--- src/rtl/seq_magnitude_comparator_if.sv ---
// seq_magnitude_comparator_if: start/busy/done bus carrying the operands and the gt/eq/lt result
interface seq_magnitude_comparator_if #(
    parameter int WIDTH = 16
);
    logic start;
    logic signed_mode;
    logic [WIDTH-1:0] a;
    logic [WIDTH-1:0] b;
    logic busy;
    logic done;
    logic gt;
    logic eq;
    logic lt;
    modport master(output start, signed_mode, a, b, input busy, done, gt, eq, lt);
    modport slave(input start, signed_mode, a, b, output busy, done, gt, eq, lt);
endinterface

--- src/rtl/seq_magnitude_comparator.sv ---
// seq_magnitude_comparator: iterative MSB-first slice-serial magnitude compare, unsigned or two's complement
module seq_magnitude_comparator #(
    parameter int WIDTH = 16,
    parameter int SLICE = 2,
    parameter bit EARLY_EXIT = 1
) (
    input logic clk,
    input logic reset,
    seq_magnitude_comparator_if.slave bus
);
    localparam int NSLICE = WIDTH / SLICE;
    localparam int IW = NSLICE > 1 ? $clog2(NSLICE) : 1;
    typedef enum logic [1:0] {IDLE, COMPARE, DONE} state_t;
    state_t state;
    logic [WIDTH-1:0] a_q, b_q, flip;
    logic [IW-1:0] idx;
    logic [SLICE-1:0] sa, sb;
    logic decided;
    // Flipping both sign bits at latch time turns a signed compare into an unsigned one;
    // the sign bit only lives in the top slice, so lower slices are untouched.
    assign flip = WIDTH'(bus.signed_mode) << (WIDTH - 1);
    assign sa = a_q[idx*SLICE +: SLICE];
    assign sb = b_q[idx*SLICE +: SLICE];
    assign decided = bus.gt | bus.lt;
    // Handshake FSM: latch on start, walk slices MSB first, keep only the first difference
    always_ff @(posedge clk or posedge reset) begin
        if (reset) begin
            state <= IDLE;
            bus.busy <= 1'b0;
            bus.done <= 1'b0;
            bus.gt <= 1'b0;
            bus.eq <= 1'b0;
            bus.lt <= 1'b0;
            idx <= '0;
            a_q <= '0;
            b_q <= '0;
        end else begin
            bus.done <= 1'b0;
            case (state)
                IDLE, DONE: begin
                    if (bus.start) begin
                        a_q <= bus.a ^ flip;
                        b_q <= bus.b ^ flip;
                        idx <= IW'(NSLICE - 1);
                        bus.gt <= 1'b0;
                        bus.eq <= 1'b0;
                        bus.lt <= 1'b0;
                        bus.busy <= 1'b1;
                        state <= COMPARE;
                    end else begin
                        state <= IDLE;
                    end
                end
                COMPARE: begin
                    if (sa != sb && !decided) begin
                        bus.gt <= sa > sb;
                        bus.lt <= sa < sb;
                    end
                    if ((EARLY_EXIT && sa != sb) || idx == '0) begin
                        bus.eq <= !decided && sa == sb;
                        bus.busy <= 1'b0;
                        bus.done <= 1'b1;
                        state <= DONE;
                    end else begin
                        idx <= idx - 1'b1;
                    end
                end
                default: state <= IDLE;
            endcase
        end
    end
endmodule

--- src/flat_wrapper.sv ---
// flat-port wrapper written by rule: the top's interface ports become plain ports
module seq_magnitude_comparator_flat 
#(
    parameter int WIDTH = 16,
    parameter int SLICE = 2,
    parameter bit EARLY_EXIT = 1
)
  (clk, reset, bus_start, bus_signed_mode, bus_a, bus_b, bus_busy, bus_done, bus_gt, bus_eq, bus_lt);
  seq_magnitude_comparator_if #(.WIDTH(WIDTH)) bus_i ();
  input logic clk;
  input logic reset;
  input wire logic [$bits(bus_i.start)-1:0] bus_start;
  input wire logic [$bits(bus_i.signed_mode)-1:0] bus_signed_mode;
  input wire logic [$bits(bus_i.a)-1:0] bus_a;
  input wire logic [$bits(bus_i.b)-1:0] bus_b;
  output wire logic [$bits(bus_i.busy)-1:0] bus_busy;
  output wire logic [$bits(bus_i.done)-1:0] bus_done;
  output wire logic [$bits(bus_i.gt)-1:0] bus_gt;
  output wire logic [$bits(bus_i.eq)-1:0] bus_eq;
  output wire logic [$bits(bus_i.lt)-1:0] bus_lt;
  assign bus_i.start = bus_start;
  assign bus_i.signed_mode = bus_signed_mode;
  assign bus_i.a = bus_a;
  assign bus_i.b = bus_b;
  assign bus_busy = bus_i.busy;
  assign bus_done = bus_i.done;
  assign bus_gt = bus_i.gt;
  assign bus_eq = bus_i.eq;
  assign bus_lt = bus_i.lt;
  seq_magnitude_comparator #(.WIDTH(WIDTH), .SLICE(SLICE), .EARLY_EXIT(EARLY_EXIT)) u_core (.clk(clk), .reset(reset), .bus(bus_i));
endmodule
--- config.mk ---
export PLATFORM = ihp-sg13g2
export DESIGN_NAME = seq_magnitude_comparator_flat
export DESIGN_NICKNAME = d
export VERILOG_FILES = /design/src/rtl/seq_magnitude_comparator_if.sv /design/src/rtl/seq_magnitude_comparator.sv /design/src/flat_wrapper.sv
export SDC_FILE = /design/constraint.sdc
export NUM_CORES = 1
export LEC_CHECK = 0
export BUFFER_PORTS_ARGS = -buffer_cell sg13g2_buf_1
export CORE_MARGIN = 25
export CORE_UTILIZATION = 55
export DETAILED_ROUTE_END_ITERATION = 8
export GPL_TIMING_DRIVEN = 1
export PLACE_DENSITY = 0.93
export SLEW_MARGIN = 40
export SYNTH_ARGS = -nofsm -noshare
export SYNTH_HDL_FRONTEND = slang
export SYNTH_SLANG_ARGS = --single-unit
--- constraint.sdc ---
create_clock -name clk -period 1.4 [get_ports clk]
set_input_delay 0.28 -clock clk [delete_from_list [all_inputs] [get_ports clk]]
set_output_delay 0.28 -clock clk [all_outputs]
set_load 0.05 [all_outputs]
==> results of run 1 <==
state kept, by name, summed over array words and instances (netlist names):
register         cells
u_core.a_q          16
u_core.b_q          16
u_core.bus.eq        1
u_core.bus.busy      1
u_core.bus.lt        1
u_core.idx           3
u_core.bus.gt        1
u_core.state         2
u_core.bus.done      1
cells by family after synthesis:
logic type	share of synthesized area, %
buffers and inverters	3.73
AND/OR/NAND/NOR	7.00
multiplexers	26.6
XOR/XNOR	1.64
flip-flops	58.0
AO/OA/AOI/OAI	3.02
worst max-delay path, cell delays in order (launching register included):
cell and delay (ns):
dfrbpq_2 0.22, buf_8 0.10, mux4_1 0.24, mux2_2 0.16
xnor2_1 0.15, nand2_2 0.12, buf_1 0.10, o21ai_1 0.12
a21o_1 0.11
path summary, 6_finish.rpt:
path	endpoint	slack, ns	from
min reg2reg	u_core.a_q[15]	0.30	u_core.a_q[15]
max	u_core.idx[1]	-0.04	u_core.idx[0]
max reg2reg	u_core.idx[1]	-0.04	u_core.idx[0]
min	u_core.b_q[12]	0.24	bus_b[12]
max in group asynchronous	u_core.b_q[1]	0.64	reset
min in group asynchronous	u_core.idx[2]	0.41	reset
through the flow:
stage	area (um^2)	setup slack, ns	std cells
floorplan	3550	0.138	138
global placement	3900	0.0987	189
detailed placement	3900	-0.0250	189
CTS	4080	0.00384	206
global route	4140	-0.121	210
finish	4140	-0.0395	210
routing by layer:
metal   up-vias  GRT usage (%)
Metal1      673              -
Metal4        2          0.105
Metal2      604           13.7
Metal3       45           7.35
Metal5        -              0
where the power goes:
group          total [W]  switching (W)  internal [W]
combinational    0.00142       0.000629      0.000788
clock           0.000515       0.000266      0.000249
sequential       0.00252       0.000208       0.00231
repair_timing:
| action | CTS | global route |
|---|---|---|
| hold endpoints to repair | 0 | 0 |
| gates resized for setup | 1 | 7 |
| pin swaps | 1 | 5 |
| cloned | 0 | 0 |
| setup buffers | 2 | 4 |
| endpoints found under the setup margin | 3 | 8 |
cell usage after synthesis (all sizes together):
| cell type | number | area, um^2 |
|---|---|---|
| nand3 | 2 | 18.1 |
| nand3b | 1 | 12.7 |
| nor2b | 1 | 12.7 |
| mux4 | 8 | 305 |
| xnor2 | 4 | 58.1 |
| a21o | 2 | 25.4 |
| dfrbpq | 42 | 2060 |
| mux2 | 35 | 640 |
| buf | 7 | 122 |
| and2 | 6 | 54.4 |
| nand2b | 3 | 27.2 |
| o21ai | 9 | 81.6 |
| inv | 2 | 10.9 |
| nand4 | 1 | 10.9 |
| nor2 | 3 | 21.8 |
| nand2 | 12 | 90.7 |
layout make-up:
cell class / count / area, um^2 / area share, %
inverters: 2 / 10.9 / 0.263
clock buffers: 9 / 131 / 3.16
flip-flops and latches: 42 / 2060 / 49.8
clock inverters: 6 / 32.7 / 0.789
multi-input cells: 87 / 1360 / 32.9
repair buffers: 64 / 541 / 13.1
==> impl_metrics.env, run 1 <==
export IMPL_row_count=20
export IMPL_worst_pin_slew_ns=0.274
export IMPL_clock_skew_ns=0.00357
export IMPL_rsz0062_at_grt="true"
export IMPL_grt_first_pass_wirelength_mm=9.54
export IMPL_drtIter0Drc=61
export IMPL_drv_fanout=0
export IMPL_mostFrequentLayoutCells="buf_1 (55), dfrbpq_1 (40), mux2_1 (31)"
export IMPL_syn_inst=138
export IMPL_ant_nets=0
export IMPL_synth_lib_cells_used_distinct=20
export IMPL_metal2_length_mm=3.54
export IMPL_antenna_found_initial=0
export IMPL_fin_util_pct=68.7
export IMPL_path_clk_slew_ns=0.04
export IMPL_syn_nets=174
export IMPL_wl_metal3_mm=2.53
export IMPL_io_buffer_count=40
export IMPL_hold_viol_final=0
export IMPL_cap_violations=0
export IMPL_whs_ns=0.240
export IMPL_tap_cells=0
export IMPL_leakage_nw=148
export IMPL_core_um2=6020
export IMPL_cp_required_ns=1.50
export IMPL_clock_path_buffers=2
export IMPL_power_w=0.00445
export IMPL_drt_wl_total_mm=6.35
export IMPL_rr_worst_depth=8
export IMPL_highest_layer="Metal5"
export IMPL_gp_congestion=0.513
export IMPL_drive_gt1_share_pct=12.9
export IMPL_violations="setup timing"
export IMPL_final_common_cell="buf_1"
export IMPL_start_kind="flip-flop"
export IMPL_fillers=260
export IMPL_status="complete, but fails checks"
export IMPL_cp_max_fo=5
export IMPL_dieArea_um2=17000
export IMPL_clock_fmax_mhz=695
export IMPL_finalNetCount=242
export IMPL_vias_per_cell=6.30
export IMPL_syn2layout_area_growth_pct=16.6
export IMPL_die_h_um=130
export IMPL_finalWorstSetupSlack_ns=-0.0395
export IMPL_postCtsHoldBufs=0
export IMPL_grt_max_degree=9
export IMPL_fp_dieW_um=130
export IMPL_cts_htree_levels=3
export IMPL_cts_inserted_buffers=9
export IMPL_critical_path_class="flip-flop to flip-flop"
export IMPL_setup_tns_ns=-0.0439
export IMPL_slew_viol_final=0
export IMPL_hold_class="input pin to flip-flop"
export IMPL_fin_crit_ns=1.44
export IMPL_relSlewSlack_pct=89.1
export IMPL_yosysSeqAreaShare_pct=58.0
export IMPL_ys_ff_latch=42
export IMPL_fin_crit_sh_pct=103
export IMPL_setup_violations=2
export IMPL_endpoint_kind="flip-flop"
export IMPL_initial_core_util_pct=58.9
export IMPL_ios=41
export IMPL_antennaDiodeCount=0
export IMPL_whs_path_depth=2
export IMPL_routedWlPerCell_um=30.2
export IMPL_grt_overflow_total=0
export IMPL_cts_sinks=42
export IMPL_hpwl_mm=4.93
export IMPL_powerDensity_nw_per_um2=1080
export IMPL_num_vias=1324
export IMPL_grtUsageTotal_pct=5.11
export IMPL_netlist_area_um2=3550
export IMPL_cts_root_buf="buf_4"
export IMPL_first_pass_iters=4
export IMPL_worstPathArrival_ns=1.54
export IMPL_grt_pass1_vias=1391
export IMPL_worst_ir_drop_vdd_v=0.00757
export IMPL_avgSynthCellArea_um2=25.7
export IMPL_dr_wl_metal4_um=279
export IMPL_drc=0
export IMPL_cts_tree="built"
export IMPL_ys_warn_count=1
export IMPL_clk_latency_ns=0.22
Note: power is estimated with default switching activity, not from simulation.
==> inputs of run 2 (changes only) <==
--- a/config.mk
+++ b/config.mk
@@ -5,12 +5,13 @@
 export SDC_FILE = /design/constraint.sdc
 export NUM_CORES = 1
 export LEC_CHECK = 0
+export ABC_AREA = 1
 export BUFFER_PORTS_ARGS = -buffer_cell sg13g2_buf_1
 export CORE_MARGIN = 25
-export CORE_UTILIZATION = 55
+export CORE_UTILIZATION = 56
 export DETAILED_ROUTE_END_ITERATION = 8
 export GPL_TIMING_DRIVEN = 1
-export PLACE_DENSITY = 0.93
+export PLACE_DENSITY = 0.94
 export SLEW_MARGIN = 40
 export SYNTH_ARGS = -nofsm -noshare
 export SYNTH_HDL_FRONTEND = slang
==> run 2 against run 1 <==
The run still ends with setup timing unresolved. Synthesized cell count is 76% higher. Clock-buffer cell count did not move. Clock skew up 0.0039 ns. Final cell count is 54% higher. Routed wire length up 20%. Largest cell class unchanged. Power increased by 15%. Register-to-register slack worse by 0.04 ns. First-iteration DRC count up 100%. Combinational power is 44% higher. Via count grew 38%.
==> impl_metrics.env, run 2 <==
export IMPL_num_vias=1829
export IMPL_drive_gt1_share_pct=14.8
export IMPL_relSlewSlack_pct=89.9
export IMPL_grt_first_pass_wirelength_mm=10.9
export IMPL_largestRegisters="u_core.a_q x16, u_core.b_q x16, u_core.idx x3"
export IMPL_synth_lib_cells_used_distinct=22
export IMPL_cts_sinks=42
export IMPL_tap_cells=0
export IMPL_netlist_area_um2=3880
export IMPL_power_w=0.00512
export IMPL_vias_per_cell=5.65
export IMPL_whs_path_depth=3
export IMPL_ys_ff_latch=42
export IMPL_violations="setup timing"
export IMPL_switchingPower_w=0.00167
export IMPL_synth_area_leaders="dfrbpq_1 (53%), nand2_1 (9.2%), mux2_1 (8.4%), nor2_1 (5.6%), a21oi_1 (5.1%)"
export IMPL_whs_ns=0.230
export IMPL_gp_congestion=0.497
export IMPL_hold_viol_final=0
export IMPL_first_pass_iters=4
export IMPL_setup_violations=6
export IMPL_cts_root_buf="buf_4"
export IMPL_worst_ir_drop_vdd_v=0.0126
export IMPL_cap_violations=0
export IMPL_ant_nets=0
export IMPL_status="complete, but fails checks"
export IMPL_grt_max_degree=9
export IMPL_cts_htree_levels=3
export IMPL_path_clk_slew_ns=0.05
export IMPL_antennaDiodeCount=0
export IMPL_syn2layout_area_growth_pct=19.0
export IMPL_slew_viol_final=0
export IMPL_syn_nets=279
export IMPL_clock_fmax_mhz=676
export IMPL_mostFrequentLayoutCells="buf_1 (66), nand2_1 (40), dfrbpq_1 (39)"
export IMPL_core_um2=6550
export IMPL_powerDensity_nw_per_um2=1110
export IMPL_avgSynthCellArea_um2=16.0
export IMPL_die_h_um=133
export IMPL_grt_pass1_vias=1792
export IMPL_syn_inst=243
export IMPL_ys_warn_count=1
export IMPL_leakage_nw=151
export IMPL_p_sw_share_pct=32.6
export IMPL_routedWlPerCell_um=23.5
export IMPL_power_frac_comb_pct=40.1
export IMPL_r2r_end="u_core.bus.gt"
export IMPL_yosysSeqAreaShare_pct=53.1
export IMPL_cp_required_ns=1.51
export IMPL_io_buffer_count=40
export IMPL_cts_tree="built"
export IMPL_hpwl_mm=5.52
export IMPL_cp_endpoint="u_core.bus.gt"
export IMPL_synthTopCellsByCount="nand2_1 (49), dfrbpq_1 (42), nor2_1 (30), inv_1 (25), a21oi_1 (22)"
export IMPL_fin_crit_ns=1.48
export IMPL_clock_skew_ns=0.00750
export IMPL_critical_path_class="flip-flop to flip-flop"
export IMPL_worstPathArrival_ns=1.59
export IMPL_final_common_cell="buf_1"
export IMPL_rr_worst_depth=13
export IMPL_cts_inserted_buffers=9
export IMPL_hold_class="input pin to flip-flop"
export IMPL_fp_dieW_um=133
export IMPL_initial_core_util_pct=59.2
export IMPL_dieArea_um2=17700
export IMPL_drv_fanout=0
export IMPL_rsz0062_at_grt="true"
export IMPL_drtIter0Drc=124
export IMPL_start_kind="flip-flop"
export IMPL_antenna_found_initial=0
export IMPL_ios=41
export IMPL_pwr_share_clk_pct=10.2
export IMPL_cp_max_fo=6
export IMPL_fin_crit_sh_pct=106
export IMPL_grt_overflow_total=0
export IMPL_cell_internal_pwr_w=0.00345
export IMPL_synth_ff_type="dfrbpq_1"
export IMPL_finalNetCount=356
export IMPL_power_frac_seq_pct=49.6
export IMPL_startpoint="u_core.idx[2]"
export IMPL_synth_most_common_cell="nand2_1"
export IMPL_drc=0
export IMPL_clk_latency_ns=0.23
export IMPL_worst_pin_slew_ns=0.253
export IMPL_endpoint_kind="flip-flop"
export IMPL_synth_top_cell_by_area="dfrbpq_1"
export IMPL_clock_path_buffers=2
export IMPL_worstReg2RegStart="u_core.idx[2]"
export IMPL_drt_wl_total_mm=7.61
export IMPL_row_count=21
export IMPL_grtUsageTotal_pct=5.54
export IMPL_ff2ff_setup_slack_ns=-0.08
export IMPL_finalWorstSetupSlack_ns=-0.0803
export IMPL_synth_top_cell_area_share_pct=53.1
## run 2: cell types whose count changed after synthesis, sizes merged, moves of 8 or more
| cell | before | now |
|---|---|---|
| nand2 | 12 | 52 |
| nor2 | 3 | 33 |
| inv | 2 | 28 |
| a21oi | 0 | 22 |
| mux2 | 35 | 18 |
| nand3 | 2 | 14 |
| mux4 | 8 | 0 |
| nand2b | 3 | 11 |
## run 2: final cells by class
type | count | area [um^2]
Multi-Input combinational cell | 163 | 1590
Inverter | 28 | 161
Fill cell | 306 | 1940
Clock buffer | 9 | 131
Sequential cell | 42 | 2060
Clock inverter | 6 | 32.7
Timing Repair Buffer | 76 | 633
## run 2: stage by stage
step	utilization, %	cell area [um^2]	setup slack, ns	TNS (ns)	cells
6_report	70.4	4620	-0.0803	-0.266	324
5_1_grt	70.4	4620	-0.159	-0.964	324
4_1_cts	67.4	4420	0.00257	0	314
3_5_place_dp	64.9	4250	0.0150	0	299
3_3_place_gp	64.9	4250	0.0925	0	299
2_1_floorplan	-	3880	0.180	0	243
## run 2: how the worst min path moves through the flow
stage / end / slack [ns] / from
final: u_core.b_q[6] / 0.23 / bus_b[6]
after global routing: u_core.a_q[7] / 0.21 / bus_a[7]
after CTS: u_core.a_q[5] / 0.23 / bus_a[5]
after detailed placement: u_core.b_q[15] / 0.29 / u_core.b_q[15]
after global placement: u_core.b_q[15] / 0.28 / u_core.b_q[15]
after floorplan: u_core.b_q[15] / 0.27 / u_core.b_q[15]
## run 2: logic make-up after synthesis
logic type	after synthesis	synth area share, %
flip-flops	42	53.1
AO/OA/AOI/OAI	31	7.35
multiplexers	18	8.42
XOR/XNOR	2	0.749
buffers and inverters	38	7.49
AND/OR/NAND/NOR	112	22.9
## run 2: per-layer routing
layer	part of all wire [%]	GRT usage, %	routed length [um]
Metal3	41	8.21	3120
Metal2	55	14.5	4180
Metal5	0	0	0
Metal4	4.0	0.156	306
## run 2: worst max-delay path, stage by stage (launching register included)
cell and delay (ns):
dfrbpq_2 0.27, buf_8 0.12, buf_2 0.08, nand2_1 0.05, nand3_1 0.05, nand2_2 0.06, nand2_1 0.04, nand2b_1 0.06
nor2_1 0.12, nor2_2 0.09, nand2_1 0.09, inv_1 0.07, nor3_1 0.15, nand2b_1 0.11
## run 2: what timing repair did
action	CTS	global route
setup buffers	0	10
pin swaps	0	8
hold buffers	0	0
gates resized for setup	1	26
setup endpoints to repair	1	10
hold endpoints to repair	0	0
## run 2: power groups by stage
stage | registers, W | clock network, W | logic (W)
global placement | 0.00252 | 0 | 0.00160
global route | 0.00257 | 0.000580 | 0.00225
finish | 0.00254 | 0.000524 | 0.00205
floorplan | 0.00255 | 0 | 0.00127
CTS | 0.00252 | 0.000528 | 0.00167
detailed placement | 0.00254 | 0 | 0.00165
